### src/rtl/i2c_fifo_pkg.sv
// Shared sizing constants for the I2C TX/RX first-word-fall-through FIFOs.
package i2c_fifo_pkg;

    localparam int I2C_FIFO_DWIDTH = 32;
    localparam int I2C_FIFO_DEPTH  = 16;
    localparam int I2C_FIFO_AW     = $clog2(I2C_FIFO_DEPTH);

endpackage

### src/rtl/i2c_fifo_if.sv
// Push/pop/status bundle between a FIFO user (master) and the FIFO itself (slave).
interface i2c_fifo_if
    import i2c_fifo_pkg::*;
#(
    parameter int DWIDTH = I2C_FIFO_DWIDTH,
    parameter int DEPTH  = I2C_FIFO_DEPTH
);
    localparam int LW = $clog2(DEPTH) + 1;

    logic              WR_EN;
    logic [DWIDTH-1:0] DATA_IN;
    logic              RD_EN;
    logic [DWIDTH-1:0] DATA_OUT;
    logic              EMPTY;
    logic              FULL;
    logic              ALMOST_FULL;
    logic [LW-1:0]     LEVEL;
    logic              ERR_CLR;
    logic              OVERFLOW;
    logic              UNDERFLOW;
    logic              ERROR;

    modport master (
        output WR_EN, DATA_IN, RD_EN, ERR_CLR,
        input  DATA_OUT, EMPTY, FULL, ALMOST_FULL, LEVEL, OVERFLOW, UNDERFLOW, ERROR
    );

    modport slave (
        input  WR_EN, DATA_IN, RD_EN, ERR_CLR,
        output DATA_OUT, EMPTY, FULL, ALMOST_FULL, LEVEL, OVERFLOW, UNDERFLOW, ERROR
    );

endinterface

### src/rtl/i2c_fifo_mem.sv
// FIFO storage: register array with one synchronous write port and one
// asynchronous read port so the head word falls through without a clock.
module i2c_fifo_mem
    import i2c_fifo_pkg::*;
#(
    parameter int DWIDTH = I2C_FIFO_DWIDTH,
    parameter int DEPTH  = I2C_FIFO_DEPTH,
    parameter int AW     = $clog2(DEPTH)
) (
    input  logic              PCLK,
    input  logic              we,
    input  logic [AW-1:0]     waddr,
    input  logic [DWIDTH-1:0] wdata,
    input  logic [AW-1:0]     raddr,
    output logic [DWIDTH-1:0] rdata
);

    logic [DWIDTH-1:0] mem [DEPTH];

    always_ff @(posedge PCLK) begin
        if (we) begin
            mem[waddr] <= wdata;
        end
    end

    assign rdata = mem[raddr];

endmodule

### src/rtl/i2c_fifo.sv
// First-word-fall-through FIFO with wrap-bit pointers, occupancy/status flags
// and sticky overflow/underflow errors; one push and one pop per cycle.
module i2c_fifo
    import i2c_fifo_pkg::*;
#(
    parameter int DWIDTH    = I2C_FIFO_DWIDTH,
    parameter int DEPTH     = I2C_FIFO_DEPTH,
    parameter int AFULL_LVL = DEPTH - 2
) (
    input  logic      PCLK,
    input  logic      PRESETn,
    i2c_fifo_if.slave bus
);

    localparam int         AW      = $clog2(DEPTH);
    localparam logic [AW:0] PTR_ONE = (AW+1)'(1);
    localparam logic [AW:0] AFULL_V = (AW+1)'(AFULL_LVL);

    logic [AW:0]       wr_ptr;
    logic [AW:0]       rd_ptr;
    logic [AW:0]       level;
    logic              empty;
    logic              full;
    logic              wr_acc;
    logic              rd_acc;
    logic              overflow_q;
    logic              underflow_q;
    logic [DWIDTH-1:0] rdata;

    assign empty  = (wr_ptr == rd_ptr);
    assign full   = (wr_ptr[AW-1:0] == rd_ptr[AW-1:0]) && (wr_ptr[AW] != rd_ptr[AW]);
    assign level  = wr_ptr - rd_ptr;

    // A push into a full FIFO is fine when the head leaves in the same cycle.
    assign rd_acc = bus.RD_EN && !empty;
    assign wr_acc = bus.WR_EN && (!full || rd_acc);

    always_ff @(posedge PCLK or negedge PRESETn) begin
        if (!PRESETn) begin
            wr_ptr      <= '0;
            rd_ptr      <= '0;
            overflow_q  <= 1'b0;
            underflow_q <= 1'b0;
        end else begin
            if (wr_acc) begin
                wr_ptr <= wr_ptr + PTR_ONE;
            end
            if (rd_acc) begin
                rd_ptr <= rd_ptr + PTR_ONE;
            end
            // A new error event in the clearing cycle keeps the flag set.
            overflow_q  <= (overflow_q  && !bus.ERR_CLR) || (bus.WR_EN && !wr_acc);
            underflow_q <= (underflow_q && !bus.ERR_CLR) || (bus.RD_EN && empty);
        end
    end

    i2c_fifo_mem #(
        .DWIDTH (DWIDTH),
        .DEPTH  (DEPTH),
        .AW     (AW)
    ) u_mem (
        .PCLK   (PCLK),
        .we     (wr_acc),
        .waddr  (wr_ptr[AW-1:0]),
        .wdata  (bus.DATA_IN),
        .raddr  (rd_ptr[AW-1:0]),
        .rdata  (rdata)
    );

    assign bus.DATA_OUT    = empty ? '0 : rdata;
    assign bus.EMPTY       = empty;
    assign bus.FULL        = full;
    assign bus.ALMOST_FULL = (level >= AFULL_V);
    assign bus.LEVEL       = level;
    assign bus.OVERFLOW    = overflow_q;
    assign bus.UNDERFLOW   = underflow_q;
    assign bus.ERROR       = overflow_q | underflow_q;

endmodule

### src/flat_wrapper.sv
// flat-port wrapper written by rule: the top's interface ports become plain ports
module i2c_fifo_flat import i2c_fifo_pkg::*;
#(
    parameter int DWIDTH    = I2C_FIFO_DWIDTH,
    parameter int DEPTH     = I2C_FIFO_DEPTH,
    parameter int AFULL_LVL = DEPTH - 2
)
  (PCLK, PRESETn, bus_WR_EN, bus_DATA_IN, bus_RD_EN, bus_ERR_CLR, bus_DATA_OUT, bus_EMPTY, bus_FULL, bus_ALMOST_FULL, bus_LEVEL, bus_OVERFLOW, bus_UNDERFLOW, bus_ERROR);
  i2c_fifo_if #(.DWIDTH(DWIDTH), .DEPTH(DEPTH)) bus_i ();
  input  logic PCLK;
  input  logic PRESETn;
  input wire logic [$bits(bus_i.WR_EN)-1:0] bus_WR_EN;
  input wire logic [$bits(bus_i.DATA_IN)-1:0] bus_DATA_IN;
  input wire logic [$bits(bus_i.RD_EN)-1:0] bus_RD_EN;
  input wire logic [$bits(bus_i.ERR_CLR)-1:0] bus_ERR_CLR;
  output wire logic [$bits(bus_i.DATA_OUT)-1:0] bus_DATA_OUT;
  output wire logic [$bits(bus_i.EMPTY)-1:0] bus_EMPTY;
  output wire logic [$bits(bus_i.FULL)-1:0] bus_FULL;
  output wire logic [$bits(bus_i.ALMOST_FULL)-1:0] bus_ALMOST_FULL;
  output wire logic [$bits(bus_i.LEVEL)-1:0] bus_LEVEL;
  output wire logic [$bits(bus_i.OVERFLOW)-1:0] bus_OVERFLOW;
  output wire logic [$bits(bus_i.UNDERFLOW)-1:0] bus_UNDERFLOW;
  output wire logic [$bits(bus_i.ERROR)-1:0] bus_ERROR;
  assign bus_i.WR_EN = bus_WR_EN;
  assign bus_i.DATA_IN = bus_DATA_IN;
  assign bus_i.RD_EN = bus_RD_EN;
  assign bus_i.ERR_CLR = bus_ERR_CLR;
  assign bus_DATA_OUT = bus_i.DATA_OUT;
  assign bus_EMPTY = bus_i.EMPTY;
  assign bus_FULL = bus_i.FULL;
  assign bus_ALMOST_FULL = bus_i.ALMOST_FULL;
  assign bus_LEVEL = bus_i.LEVEL;
  assign bus_OVERFLOW = bus_i.OVERFLOW;
  assign bus_UNDERFLOW = bus_i.UNDERFLOW;
  assign bus_ERROR = bus_i.ERROR;
  i2c_fifo #(.DWIDTH(DWIDTH), .DEPTH(DEPTH), .AFULL_LVL(AFULL_LVL)) u_core (.PCLK(PCLK), .PRESETn(PRESETn), .bus(bus_i));
endmodule
### config.mk
export PLATFORM = ihp-sg13g2
export DESIGN_NAME = i2c_fifo_flat
export DESIGN_NICKNAME = d
export VERILOG_FILES = /design/src/rtl/i2c_fifo_pkg.sv /design/src/rtl/i2c_fifo_if.sv /design/src/rtl/i2c_fifo_mem.sv /design/src/rtl/i2c_fifo.sv /design/src/flat_wrapper.sv
export SDC_FILE = /design/constraint.sdc
export NUM_CORES = 1
export LEC_CHECK = 0
export ABC_CLOCK_PERIOD_IN_PS = 4300
export BUFFER_PORTS_ARGS = -buffer_cell sg13g2_buf_2
export CORE_MARGIN = 22
export CORE_UTILIZATION = 33
export DETAILED_ROUTE_END_ITERATION = 16
export SLEW_MARGIN = 15
export SYNTH_ARGS = -nofsm -noshare
export SYNTH_HDL_FRONTEND = slang
export SYNTH_HIERARCHICAL = 1
export SYNTH_SLANG_ARGS = --single-unit
### constraint.sdc
create_clock -name PCLK -period 4.3 [get_ports PCLK]
set_clock_uncertainty 0.1 [all_clocks]
set_input_delay 0.86 -clock PCLK [delete_from_list [all_inputs] [get_ports PCLK]]
set_output_delay 0.86 -clock PCLK [all_outputs]
set_load 0.01 [all_outputs]
; ---- After elaboration in Yosys (flattened, before gate mapping)
; Memories as Yosys holds them, arrays and structs flattened.
; Cells that the tools add are included.
[totals]
regBits = 12
ramBits = 512
mem_count = 1
[op_classes]
n_addsub = 3
n_lt_le_gt_ge = 1
eq_ne = 3
mux = 3
bitwise = 1
reduce_logical = 14
[mem_list]
columns = memory, words, word_bits, read_ports, rd_ports_with_merged_regs, wr, line
row1 = u_core.u_mem.mem, 16, 32, 1, 0, 1, i2c_fifo_mem.sv:18  ; logic [DWIDTH-1:0] mem [DEPTH];
[op_table]
columns = operator, count
row1 = $mux W32, 1
row2 = $add A5 B1 Y5 const B, 2
row3 = $logic_and A1 B1 Y1, 7
row4 = $eq A5 B5 Y1, 1
row5 = $ge A5 B4 Y1 const B, 1
row6 = $sub A5 B5 Y5, 1
row7 = $eq A4 B4 Y1, 1
row8 = $logic_not A1 Y1, 4
row9 = $logic_or A1 B1 Y1, 3
row10 = $mux W1, 2
row11 = $ne A1 B1 Y1, 1
row12 = $or A1 B1 Y1, 1

; ---- Depth between registers and ports, before layout
; Gate-level depths: netlist of run 1.
[logic_depth]
ltp_word = 8
ltp_mapped = 12
mapped_depth_nobuf = 7

; ---- By module
; Netlist of run 1, hierarchy kept.
[by_module_without_submodules]
columns = mod, instances, cells_each, area_per_inst_um2
row1 = i2c_fifo_mem, 1, 1457, 43846.2
row2 = i2c_fifo, 1, 122, 1759.9

; ---- Worst setup path before layout of run 1
; OpenSTA, ideal clock, no wires.
[synth_timing]
kind = reg2out
from = reg u_core.wr_ptr[0]
to = out bus_DATA_OUT[10]
arrival_ns = 1.028
required_time_ns = 3.340
setup_slack_ns = 2.312
stages_incl_launch_ff = 7
path_cell_list = dfrbpq_1 -> xnor2_1 -> nand4_1 -> or2_1 -> buf_4 -> buf_8 -> and2_1
[synth_between]
elab_chain_len = 2
[synth_lines]
columns = element, line
row1 = from (decl), i2c_fifo.sv:19  ; logic [AW:0] wr_ptr;
row2 = from (signal assigned), i2c_fifo.sv:46  ; wr_ptr <= wr_ptr + PTR_ONE;
row3 = $eq A5 B5 Y1, i2c_fifo.sv:30  ; assign empty = (wr_ptr == rd_ptr);
row4 = $mux W32, i2c_fifo.sv:70  ; assign bus.DATA_OUT = empty ? '0 : rdata;
row5 = to (decl), flat_wrapper.sv:16  ; output wire logic [$bits(bus_i.DATA_OUT)-1:0] bus_DATA_OUT;
; No other way between the ends.

; ---- Final worst setup path of run 1
[layout_timing]
from = reg u_core.rd_ptr[0]
to = out bus_DATA_OUT[15]
[layout_between]
elab_chain_len = 2
elab_cells_between_ends = 3
[layout_lines]
columns = element, line
row1 = from (decl), i2c_fifo.sv:20  ; logic [AW:0] rd_ptr;
row2 = from (signal assigned), i2c_fifo.sv:49  ; rd_ptr <= rd_ptr + PTR_ONE;
row3 = $mem_v2 Z16 W32, --
row4 = net u_core.rdata[15], i2c_fifo.sv:28  ; logic [DWIDTH-1:0] rdata;
row5 = $mux W32, i2c_fifo.sv:70
; The timed path passes the listed nets, and every way through them passes these cells.

==> results of run 1 <==
-- kinds of logic (layout without fill, tap and decap cells) --
| family | after synthesis | count (layout) | synth area share |
|---|---|---|---|
| AOI/OAI and AO/OA | 76 | 76 | 0.01805 |
| xor gates and xnor gates | 20 | 20 | 0.006365 |
| buffers and inverters | 193 | 390 | 0.07487 |
| DFF | 524 | 524 | 0.5629 |
| muxes | 640 | 640 | 0.3119 |
| other | 1 | 512 | 0.0001591 |
| and+or+nand+nor | 125 | 125 | 0.02582 |
-- worst max-delay path by stage --
stage,to,slack (ns),cells after the start
after global routing,bus_DATA_OUT[15],0.79,9
after global placement,u_core/u_mem/mem[9][7]$_DFFE_PP_,1.23,8
after detailed placement,u_core/u_mem/mem[9][7]$_DFFE_PP_,1.13,8
after floorplan,bus_DATA_OUT[10],2.31,6
final,bus_DATA_OUT[15],0.98,9
after CTS,bus_DATA_OUT[15],0.90,9
-- power breakdown --
group	internal [W]	switching, W	total [W]
Sequential	0.00983	0.000822	0.0106
Combinational	0.00344	0.00239	0.00584
Clock	0.00327	0.00154	0.00482
Total	0.0165	0.00475	0.0213
-- cell type report --
type	count	area, sq um	area share
Clock inverter	2	14.52	0.0002760
Inverter	7	39.92	0.0007590
Tie cell	512	3716	0.07065
Multi-Input combinational cell	861	16520	0.3140
Sequential cell	524	25670	0.4881
Clock buffer	97	4400	0.08366
Timing Repair Buffer	284	2235	0.04250
-- cell usage in the layout, fill, tap and decap left out, types with 3 or more instances in the layout --
cell type / synthesis / final
sg13g2_nand2_1: 36 / 36
sg13g2_mux2_2: 31 / 31
sg13g2_nand4_1: 3 / 3
sg13g2_buf_16: 25 / 97
sg13g2_xor2_1: 4 / 4
sg13g2_o21ai_1: 4 / 4
sg13g2_nor3_2: 7 / 7
sg13g2_or2_1: 4 / 4
sg13g2_mux4_1: 128 / 128
sg13g2_nand3_1: 5 / 5
sg13g2_tiehi: 1 / 512
sg13g2_nor2_1: 8 / 8
sg13g2_a21oi_1: 3 / 3
sg13g2_nor2b_1: 6 / 6
sg13g2_nand2b_2: 3 / 3
sg13g2_mux2_1: 481 / 481
sg13g2_xnor2_1: 16 / 16
sg13g2_nor2_2: 9 / 9
sg13g2_and2_1: 33 / 33
sg13g2_buf_2: 14 / 92
sg13g2_nand3b_1: 3 / 3
sg13g2_a22oi_1: 65 / 65
sg13g2_buf_1: 74 / 191
sg13g2_dfrbpq_1: 524 / 524
sg13g2_inv_2: 1 / 3
sg13g2_inv_1: 6 / 6
-- routing by layer --
layer | vias to the layer above | global-route usage
Metal2 | 6538 | 0.1527
Metal3 | 95 | 0.1045
Metal4 | 2 | 0.0003168
Metal1 | 7236 | -
Metal5 | - | 0
-- state kept, by name, indices dropped and copies added, names as in the netlist --
register              flops
u_core/u_mem/mem        512
u_core/bus.UNDERFLOW      1
u_core/bus.OVERFLOW       1
u_core/wr_ptr             5
u_core/rd_ptr             5
-- through the flow --
| step | hold WS [ns] | utilization | instances | instance area [sq um] |
|---|---|---|---|---|
| 6_report | 0.2132 | 0.3821 | 2287 | 52590 |
| 5_1_grt | 0.2235 | 0.3821 | 2287 | 52590 |
| 4_1_cts | 0.2164 | 0.3821 | 2287 | 52590 |
| 3_5_place_dp | 0.2070 | 0.3501 | 2188 | 48180 |
| 3_3_place_gp | 0.1949 | 0.3501 | 2188 | 48180 |
| 2_1_floorplan | 0.1815 | - | 2090 | 49320 |
==> impl_metrics.toml, run 1 <==
[die]
die_w_microns = 415.8
num_rows = 98
fp.dieArea_sq_um = 172900
io_pins = 80
core_sq_um = 137600
tap_count = 0
die_height_microns = 415.8
initial_cell_density_of_the_core = 0.3314

[synthesis]
post_synth.cell_area_avg_sq_um = 28.88
synthDistinctLibCells = 36
netlist_area_before_placement_sq_um = 45610
synth_most_common_cell = "sg13g2_dfrbpq_1"
synth.top_cells.by_area = "sg13g2_dfrbpq_1, sg13g2_mux2_1, sg13g2_mux4_1"
post_synth_most_frequent_cells = "sg13g2_dfrbpq_1, sg13g2_mux2_1, sg13g2_mux4_1, sg13g2_buf_1, sg13g2_a22oi_1"
synth-seq-area-share = 0.5629
postSynth.topFlopCell = "sg13g2_dfrbpq_1"
ys.warnings.count = 5
netlist.top_cell.by_area = "sg13g2_dfrbpq_1"
synth-seq-cells = 524
post-synth-top-area-fraction = 0.5629
synthesis.instances = 1579

[routing]
wirelength_metal2_mm = 45.65
drt.antenna.violating_nets = 0
drt-pass1-iter-count = 5
detail_route.iter0.violations = 492
detail_route.wl_per_cell_microns = 36.80
route.detailed.drc = 0
dr_total_vias = 13870
post_drt_via_cell_ratio = 6.065
wl_metal4_microns = 581
route.metal3.wl_mm = 37.94
wl_mm = 84.17
topRoutingLayerUsed = "Metal5"

[worst_setup_path]
rr_worst_depth = 10
worst-path-max-fanout = 8
cp_data_arrival_time_ns = 2.36
setup.reg_to_reg.worst_slack_ns = 1.44
endpoint_required_time_on_the_critical_path_ns = 3.34
endpoint_kind = "primary output"
classification_of_the_worst_setup_path = "reg2out"
timing.rr.start = "u_core/rd_ptr[3]$_DFFE_PN0P_"
path_cells = "buf_1 -> buf_1 -> buf_1 -> buf_1 -> mux4_1 -> a22oi_1 -> nand2_1 -> and2_1 -> buf_2"
critical_path.reg2reg.endpoint = "u_core/u_mem/mem[9][7]$_DFFE_PP_"
startpoint_type = "register"
critical_path.top_delay_family = "buffers and inverters"
timing.critical_path.slowest_stage_cell = "sg13g2_buf_1"
worstSetupStartpoint = "u_core/rd_ptr[0]$_DFFE_PN0P_"
worstPathBufferInverterCount = 5
crit_path_max_incr_delay_ns = 0.34
worst_path_most_repeated_cell = "sg13g2_buf_1"

[flow_run]
max_cap_violations = 0

[power_and_ir_drop]
ir_worst_vdd_v = 0.003772
total_power_w = 0.02130
static-leakage-power_nw = 5700
p_per_area_nw_per_um2 = 405.1

[global_routing]
grt_max_degree = 17
wire_length_of_the_first_global_routing_pass_mm = 124.5
grt_antenna_before_repair = 0
first_global_vias = 15660
groute.usage.overall = 0.06323
global_route.overflow_total = 0

[timing]
drv_slew = 0
setup_viol = 0
layout_setup_ws_ns = 0.9774
hold_viol = 0
min_cycle_time_layout_ns = 3.323
max_transition_margin = 0.7244
pins_over_their_fanout_limit = 1
grt_setup_unrepaired = "no"
fin_tns_setup_ns = 0
worst-slew-pin-transition_ns = 0.6910
period_share = 0.7727
max_freq_mhz = 301.0

[worst_hold_path]
hp-start = "u_core/rd_ptr[4]$_DFFE_PN0P_"
whs_path_depth = 1
hold_path_end = "u_core/rd_ptr[4]$_DFFE_PN0P_"
min_path_type = "reg2reg"

[placement]
place.gp.congestion = 0.4705
hpwl_mm = 61.14
pre_cts_ws_ns = 1.129
io_buffers = 79

[clocking]
cts_tree = "built"
clk_latency_ns = 0.33
cts.repair_timing.setup_buffer_count = 0
cts.clk_slew.worst_paths_ns = 0.02
cts_root_buffer = "sg13g2_buf_16"
numCtsBuffers = 83
h-tree-depth = 4
cts_hold_buffers = 0
clock_sink_count = 524
post_cts.resized_instances = 0
cts_buffer_depth = 3

[final_layout]
fill_cell_count = 8057
proportion_of_layout_cells_with_a_drive_suffix_above_1 = 0.1076
nNetsFinal = 2310
area_growth_syn_to_layout_pct = 15.31
diodes = 0

[outcome]
status = "finished with violations"
failed_checks = "fanout limit"
No activity file was read; power rests on OpenSTA's default activity.
==> run 2, diff against run 1 <==
Settings changed: ABC_CLOCK_PERIOD_IN_PS 4300 to 3500.
Clock period 4.3 ns to 3.5 ns, I/O delays scaled along.
==> run 2 against run 1 <==
The run still ends with fanout limit unresolved; worst setup slack worse by 0.59 ns; die area stayed put; sequential share of layout area down 0.18 points; clock-buffer cell count is 1 higher; sequential power rose by 24%; combinational power rose by 23%; first-iteration DRC count up 5.9%; power rose by 23%; design area is 0.36% higher; via count decreased by 0.16%; critical endpoint is now bus_DATA_OUT[22]; largest cell class unchanged; largest power group unchanged; highest routed layer is now Metal4.
==> impl_metrics.toml, run 2 (same netlist as run 1, synthesis figures left out) <==
[routing]
wl_mm = 85.21
drt.antenna.violating_nets = 0
wirelength_metal2_mm = 46.16
wl_metal4_microns = 855
post_drt_via_cell_ratio = 6.008
topRoutingLayerUsed = "Metal4"
route.detailed.drc = 0
detail_route.iter0.violations = 521
dr_total_vias = 13850
drt-pass1-iter-count = 4
route.metal3.wl_mm = 38.20
detail_route.wl_per_cell_microns = 36.97

[clocking]
clk_latency_ns = 0.33
h-tree-depth = 4
numCtsBuffers = 83
cts.repair_timing.setup_buffer_count = 0
cts_hold_buffers = 0
cts_root_buffer = "sg13g2_buf_16"
post_cts.resized_instances = 0
cts_tree = "built"
clock_sink_count = 524
cts.clk_slew.worst_paths_ns = 0.02
cts_buffer_depth = 3

[final_layout]
proportion_of_layout_cells_with_a_drive_suffix_above_1 = 0.1106
registers_with_the_most_flip_flops = "u_core/u_mem/mem: 512 flops, u_core/rd_ptr: 5 flops, u_core/wr_ptr: 5 flops"
register_area_sq_um = 25670
multi_input_area_sq_um = 16520
nNetsFinal = 2328
layout.cells.most_common = "sg13g2_dfrbpq_1"
top_register = "u_core/u_mem/mem"
layout_common_cells = "sg13g2_dfrbpq_1, sg13g2_tiehi, sg13g2_mux2_1, sg13g2_buf_1, sg13g2_mux4_1"
area_growth_syn_to_layout_pct = 15.73
fill_cell_count = 8077
largest_register_ffs = 512
diodes = 0
stdcell_area_sq_um = 52780

[global_routing]
grt_antenna_before_repair = 0
global_route.overflow_total = 0
wire_length_of_the_first_global_routing_pass_mm = 125.6
first_global_vias = 15580
groute.usage.overall = 0.06396
grt_max_degree = 17

[worst_setup_path]
endpoint_required_time_on_the_critical_path_ns = 2.70
startpoint_type = "register"
cp_data_arrival_time_ns = 2.31
worstSetupStartpoint = "u_core/rd_ptr[2]$_DFFE_PN0P_"
rr_worst_depth = 8
endpoint_kind = "primary output"
timing.rr.start = "u_core/rd_ptr[2]$_DFFE_PN0P_"
worst-path-max-fanout = 8
setup.reg_to_reg.worst_slack_ns = 0.88
classification_of_the_worst_setup_path = "reg2out"

[outcome]
failed_checks = "fanout limit"
status = "finished with violations"

[worst_hold_path]
min_path_type = "reg2reg"
hp-start = "u_core/u_mem/mem[9][16]$_DFFE_PP_"
whs_path_depth = 1

[die]
die_height_microns = 415.8
io_pins = 80
die_w_microns = 415.8
tap_count = 0
core_sq_um = 137600
initial_cell_density_of_the_core = 0.3314
fp.dieArea_sq_um = 172900
num_rows = 98

[power_and_ir_drop]
internal_power_w = 0.02037
seqPwrFrac = 0.499
clockPowerShare = 0.226
p_per_area_nw_per_um2 = 497.3
power_switching_share = 0.2238
ir_worst_vdd_v = 0.008740
static-leakage-power_nw = 5688
switching_power_w = 0.005875
p_comb_frac = 0.275

[flow_run]
max_cap_violations = 0

[timing]
max_freq_mhz = 321.5
grt_setup_unrepaired = "no"
worst-slew-pin-transition_ns = 0.6221
period_share = 0.8888
drv_slew = 0
pins_over_their_fanout_limit = 1
layout_setup_ws_ns = 0.3894
hold_viol = 0
max_transition_margin = 0.7519
setup_viol = 0
min_cycle_time_layout_ns = 3.111
fin_tns_setup_ns = 0

[placement]
hpwl_mm = 62.46
place.gp.congestion = 0.4724
detailed_place.area_sq_um = 48350
io_buffers = 79
pre_cts_ws_ns = 0.6914
==> run 2: worst max-delay path, cell delays in order, from the launching register on <==
cell and delay [ns]:
sg13g2_dfrbpq_1 0.35, sg13g2_buf_1 0.28, sg13g2_buf_1 0.36, sg13g2_buf_1 0.33, sg13g2_mux4_1 0.29, sg13g2_a22oi_1 0.10, sg13g2_nand2_1 0.07, sg13g2_and2_1 0.10
sg13g2_buf_2 0.09
==> run 2: power by group through the flow <==
stage | logic (W) | registers [W] | clock network, W
6_report | 0.00721 | 0.0131 | 0.00594
5_1_grt | 0.00781 | 0.0133 | 0.00621
4_1_cts | 0.00734 | 0.0131 | 0.00598
3_5_place_dp | 0.00728 | 0.0132 | 0
3_3_place_gp | 0.00720 | 0.0130 | 0
2_1_floorplan | 0.00584 | 0.0127 | 0
==> run 2: worst paths after layout <==
kind	to
max	bus_DATA_OUT[22]
min	u_core/u_mem/mem[9][16]$_DFFE_PP_
max reg2reg	u_core/u_mem/mem[1][10]$_DFFE_PP_
min reg2reg	u_core/u_mem/mem[9][16]$_DFFE_PP_
max in group asynchronous	u_core/wr_ptr[0]$_DFFE_PN0P_
min in group asynchronous	u_core/bus.UNDERFLOW$_DFF_PN0_
==> run 2: cell type report <==
| class | instances | share of cell area |
|---|---|---|
| clock buffers | 98 | 0.08381 |
| clock inverters | 1 | 0.0001031 |
| inverters | 7 | 0.0007562 |
| multi-input cells | 861 | 0.3129 |
| flip-flops and latches | 524 | 0.4863 |
| tie cells | 512 | 0.07040 |
| repair buffers | 302 | 0.04568 |
==> run 2: stage by stage <==
step | hold slack, ns | total power, W | util | instances
6_report | 0.2135 | 0.02625 | 0.3835 | 2305
5_1_grt | 0.2212 | 0.02733 | 0.3835 | 2305
4_1_cts | 0.2165 | 0.02643 | 0.3835 | 2305
3_5_place_dp | 0.2093 | 0.02046 | 0.3513 | 2206
3_3_place_gp | 0.1961 | 0.02025 | 0.3513 | 2206
2_1_floorplan | 0.1815 | 0.01859 | - | 2090
==> run 2: routing by layer <==
metal,track usage,vias to the layer above
Metal5,0,-
Metal2,0.1560,6474
Metal3,0.1047,120
Metal1,-,7255
Metal4,0,0
==> run 3, diff against run 2 <==
Settings changed: SYNTH_HIERARCHICAL 1 to default.
==> run 3 against run 2 <==
Fmax increased by 1.4%; power fell by 0.34%; sequential cell count stayed put; largest cell class unchanged; clock-buffer cell count down 1; sequential power barely moved; worst setup slack better by 0.043 ns; area after synthesis down 0.88%; the flow still finishes with violations (fanout limit); first-iteration DRC count fell by 6.5%; critical path type unchanged.
==> impl_metrics.toml, run 3 <==
[outcome]
status = "finished with violations"
failed_checks = "fanout limit"

[synthesis]
netlist_area_before_placement_sq_um = 45210
ys.warnings.count = 1
synthDistinctLibCells = 30
synth-seq-cells = 524
post_synth_most_frequent_cells = "sg13g2_dfrbpq_1, sg13g2_mux2_1, sg13g2_mux4_1, sg13g2_buf_1, sg13g2_a22oi_1"
postSynth.topFlopCell = "sg13g2_dfrbpq_1"
synth.top_cells.by_area = "sg13g2_dfrbpq_1, sg13g2_mux2_1, sg13g2_mux4_1"
post_synth.cell_area_avg_sq_um = 28.89
synth_most_common_cell = "sg13g2_dfrbpq_1"
netlist.top_cell.by_area = "sg13g2_dfrbpq_1"
post-synth-top-area-fraction = 0.5678
synthesis.instances = 1565
synth-seq-area-share = 0.5678

[die]
tap_count = 0
io_pins = 80
die_w_microns = 414.1
core_sq_um = 135500
initial_cell_density_of_the_core = 0.3336
die_height_microns = 414.1
fp.dieArea_sq_um = 171500
num_rows = 97

[placement]
io_buffers = 79
place.gp.congestion = 0.4785
hpwl_mm = 62.29
pre_cts_ws_ns = 0.7392

[timing]
worst-slew-pin-transition_ns = 0.7285
drv_slew = 0
fin_tns_setup_ns = 0
min_cycle_time_layout_ns = 3.068
setup_viol = 0
hold_viol = 0
max_freq_mhz = 326.0
max_transition_margin = 0.7094
grt_setup_unrepaired = "no"
layout_setup_ws_ns = 0.4323
pins_over_their_fanout_limit = 1
period_share = 0.8765

[clocking]
cts_buffer_depth = 3
clock_sink_count = 524
cts_tree = "built"
post_cts.resized_instances = 0
cts.repair_timing.setup_buffer_count = 0
clk_latency_ns = 0.33
h-tree-depth = 4
numCtsBuffers = 83
cts_root_buffer = "sg13g2_buf_16"
cts_hold_buffers = 0
cts.clk_slew.worst_paths_ns = 0.02

[final_layout]
registers_with_the_most_flip_flops = "u_core.u_mem.mem: 512 flops, u_core.rd_ptr: 5 flops, u_core.wr_ptr: 5 flops"
nNetsFinal = 2298
top_register = "u_core.u_mem.mem"
fill_cell_count = 7873
largest_register_ffs = 512
layout.core_utilization = 0.3869
diodes = 0
layout.cells.most_common = "sg13g2_dfrbpq_1"
area_growth_syn_to_layout_pct = 15.98
layout_common_cells = "sg13g2_dfrbpq_1, sg13g2_mux2_1, sg13g2_tiehi, sg13g2_buf_1, sg13g2_mux4_1"
proportion_of_layout_cells_with_a_drive_suffix_above_1 = 0.09059

[global_routing]
groute.usage.overall = 0.06440
wire_length_of_the_first_global_routing_pass_mm = 126.3
grt_max_degree = 17
grt_antenna_before_repair = 0
first_global_vias = 15600
global_route.overflow_total = 0

[worst_setup_path]
startpoint_type = "register"
classification_of_the_worst_setup_path = "reg2out"
cp_data_arrival_time_ns = 2.27
endpoint_required_time_on_the_critical_path_ns = 2.70
worst-path-max-fanout = 8
endpoint_kind = "primary output"

[routing]
route.detailed.drc = 0
wirelength_metal2_mm = 44.73
drt-pass1-iter-count = 4
dr_total_vias = 14010
detail_route.iter0.violations = 487
drt.antenna.violating_nets = 0
detail_route.wl_per_cell_microns = 37.74
wl_metal4_microns = 914
post_drt_via_cell_ratio = 6.161
route.metal3.wl_mm = 40.17
wl_mm = 85.82

[power_and_ir_drop]
ir_worst_vdd_v = 0.006922
static-leakage-power_nw = 5582
p_per_area_nw_per_um2 = 498.9

[flow_run]
max_cap_violations = 0

[worst_hold_path]
min_path_type = "reg2reg"
-- run 3: through the flow --
step / instances / hold slack [ns] / power [W] / area [sq um]
after floorplan: 2076 / 0.1855 / 0.01836 / 48920
after global placement: 2176 / 0.1877 / 0.02010 / 48020
after detailed placement: 2176 / 0.2031 / 0.02033 / 48020
after CTS: 2274 / 0.2106 / 0.02629 / 52430
after global routing: 2274 / 0.2141 / 0.02718 / 52430
final: 2274 / 0.2075 / 0.02616 / 52430
-- run 3: cell type report --
cell class | instances | area, sq um | area share
Timing Repair Buffer | 296 | 2326 | 0.04436
Sequential cell | 524 | 25670 | 0.4896
Multi-Input combinational cell | 838 | 16280 | 0.3105
Tie cell | 512 | 3716 | 0.07087
Clock buffer | 97 | 4400 | 0.08391
Clock inverter | 1 | 10.89 | 0.0002076
Inverter | 6 | 32.66 | 0.0006229
-- run 3: cell families after synthesis --
family | count (synthesis) | share of synthesized area
flops | 524 | 0.5678
mux | 648 | 0.3166
xor+xnor | 19 | 0.006101
compound gates | 99 | 0.02227
buf+inv | 202 | 0.07196
simple gates | 72 | 0.01509
other cells | 1 | 0.0001605
-- run 3: worst paths after layout --
path / slack (ns) / cells past startpoint / end / from
setup / recovery: 0.43 / 9 / bus_DATA_OUT[20] / u_core.rd_ptr[2]$_DFFE_PN0P_
hold / removal: 0.21 / 1 / u_core.wr_ptr[4]$_DFFE_PN0P_ / u_core.wr_ptr[4]$_DFFE_PN0P_
setup reg to reg: 1.03 / 10 / u_core.u_mem.mem[3][13]$_DFFE_PP_ / u_core.wr_ptr[3]$_DFFE_PN0P_
hold reg to reg: 0.21 / 1 / u_core.wr_ptr[4]$_DFFE_PN0P_ / u_core.wr_ptr[4]$_DFFE_PN0P_
max in group asynchronous: 2.51 / 2 / u_core.wr_ptr[4]$_DFFE_PN0P_ / PRESETn
min in group asynchronous: 0.49 / 1 / u_core.bus.UNDERFLOW$_DFF_PN0_ / PRESETn
-- run 3: critical path, stage by stage (launching register included) --
cell	delay, ns
sg13g2_dfrbpq_1	0.25
sg13g2_buf_1	0.19
sg13g2_buf_1	0.30
sg13g2_buf_1	0.27
sg13g2_buf_1	0.26
sg13g2_mux4_1	0.29
sg13g2_mux2_1	0.12
sg13g2_nand2_1	0.05
sg13g2_a21oi_1	0.09
sg13g2_buf_2	0.12
-- run 3: layer usage --
layer,part of all wire,vias up,track usage
Metal2,0.52,6654,0.1510
Metal5,0.000012,-,0
Metal3,0.47,139,0.1097
Metal4,0.011,2,0.0007578
Metal1,-,7215,-
-- run 3: where the power goes --
part	switching, W	total, W	internal (W)
Combinational	0.00297	0.00712	0.00415
Clock	0.00190	0.00592	0.00402
Sequential	0.00103	0.0131	0.0121
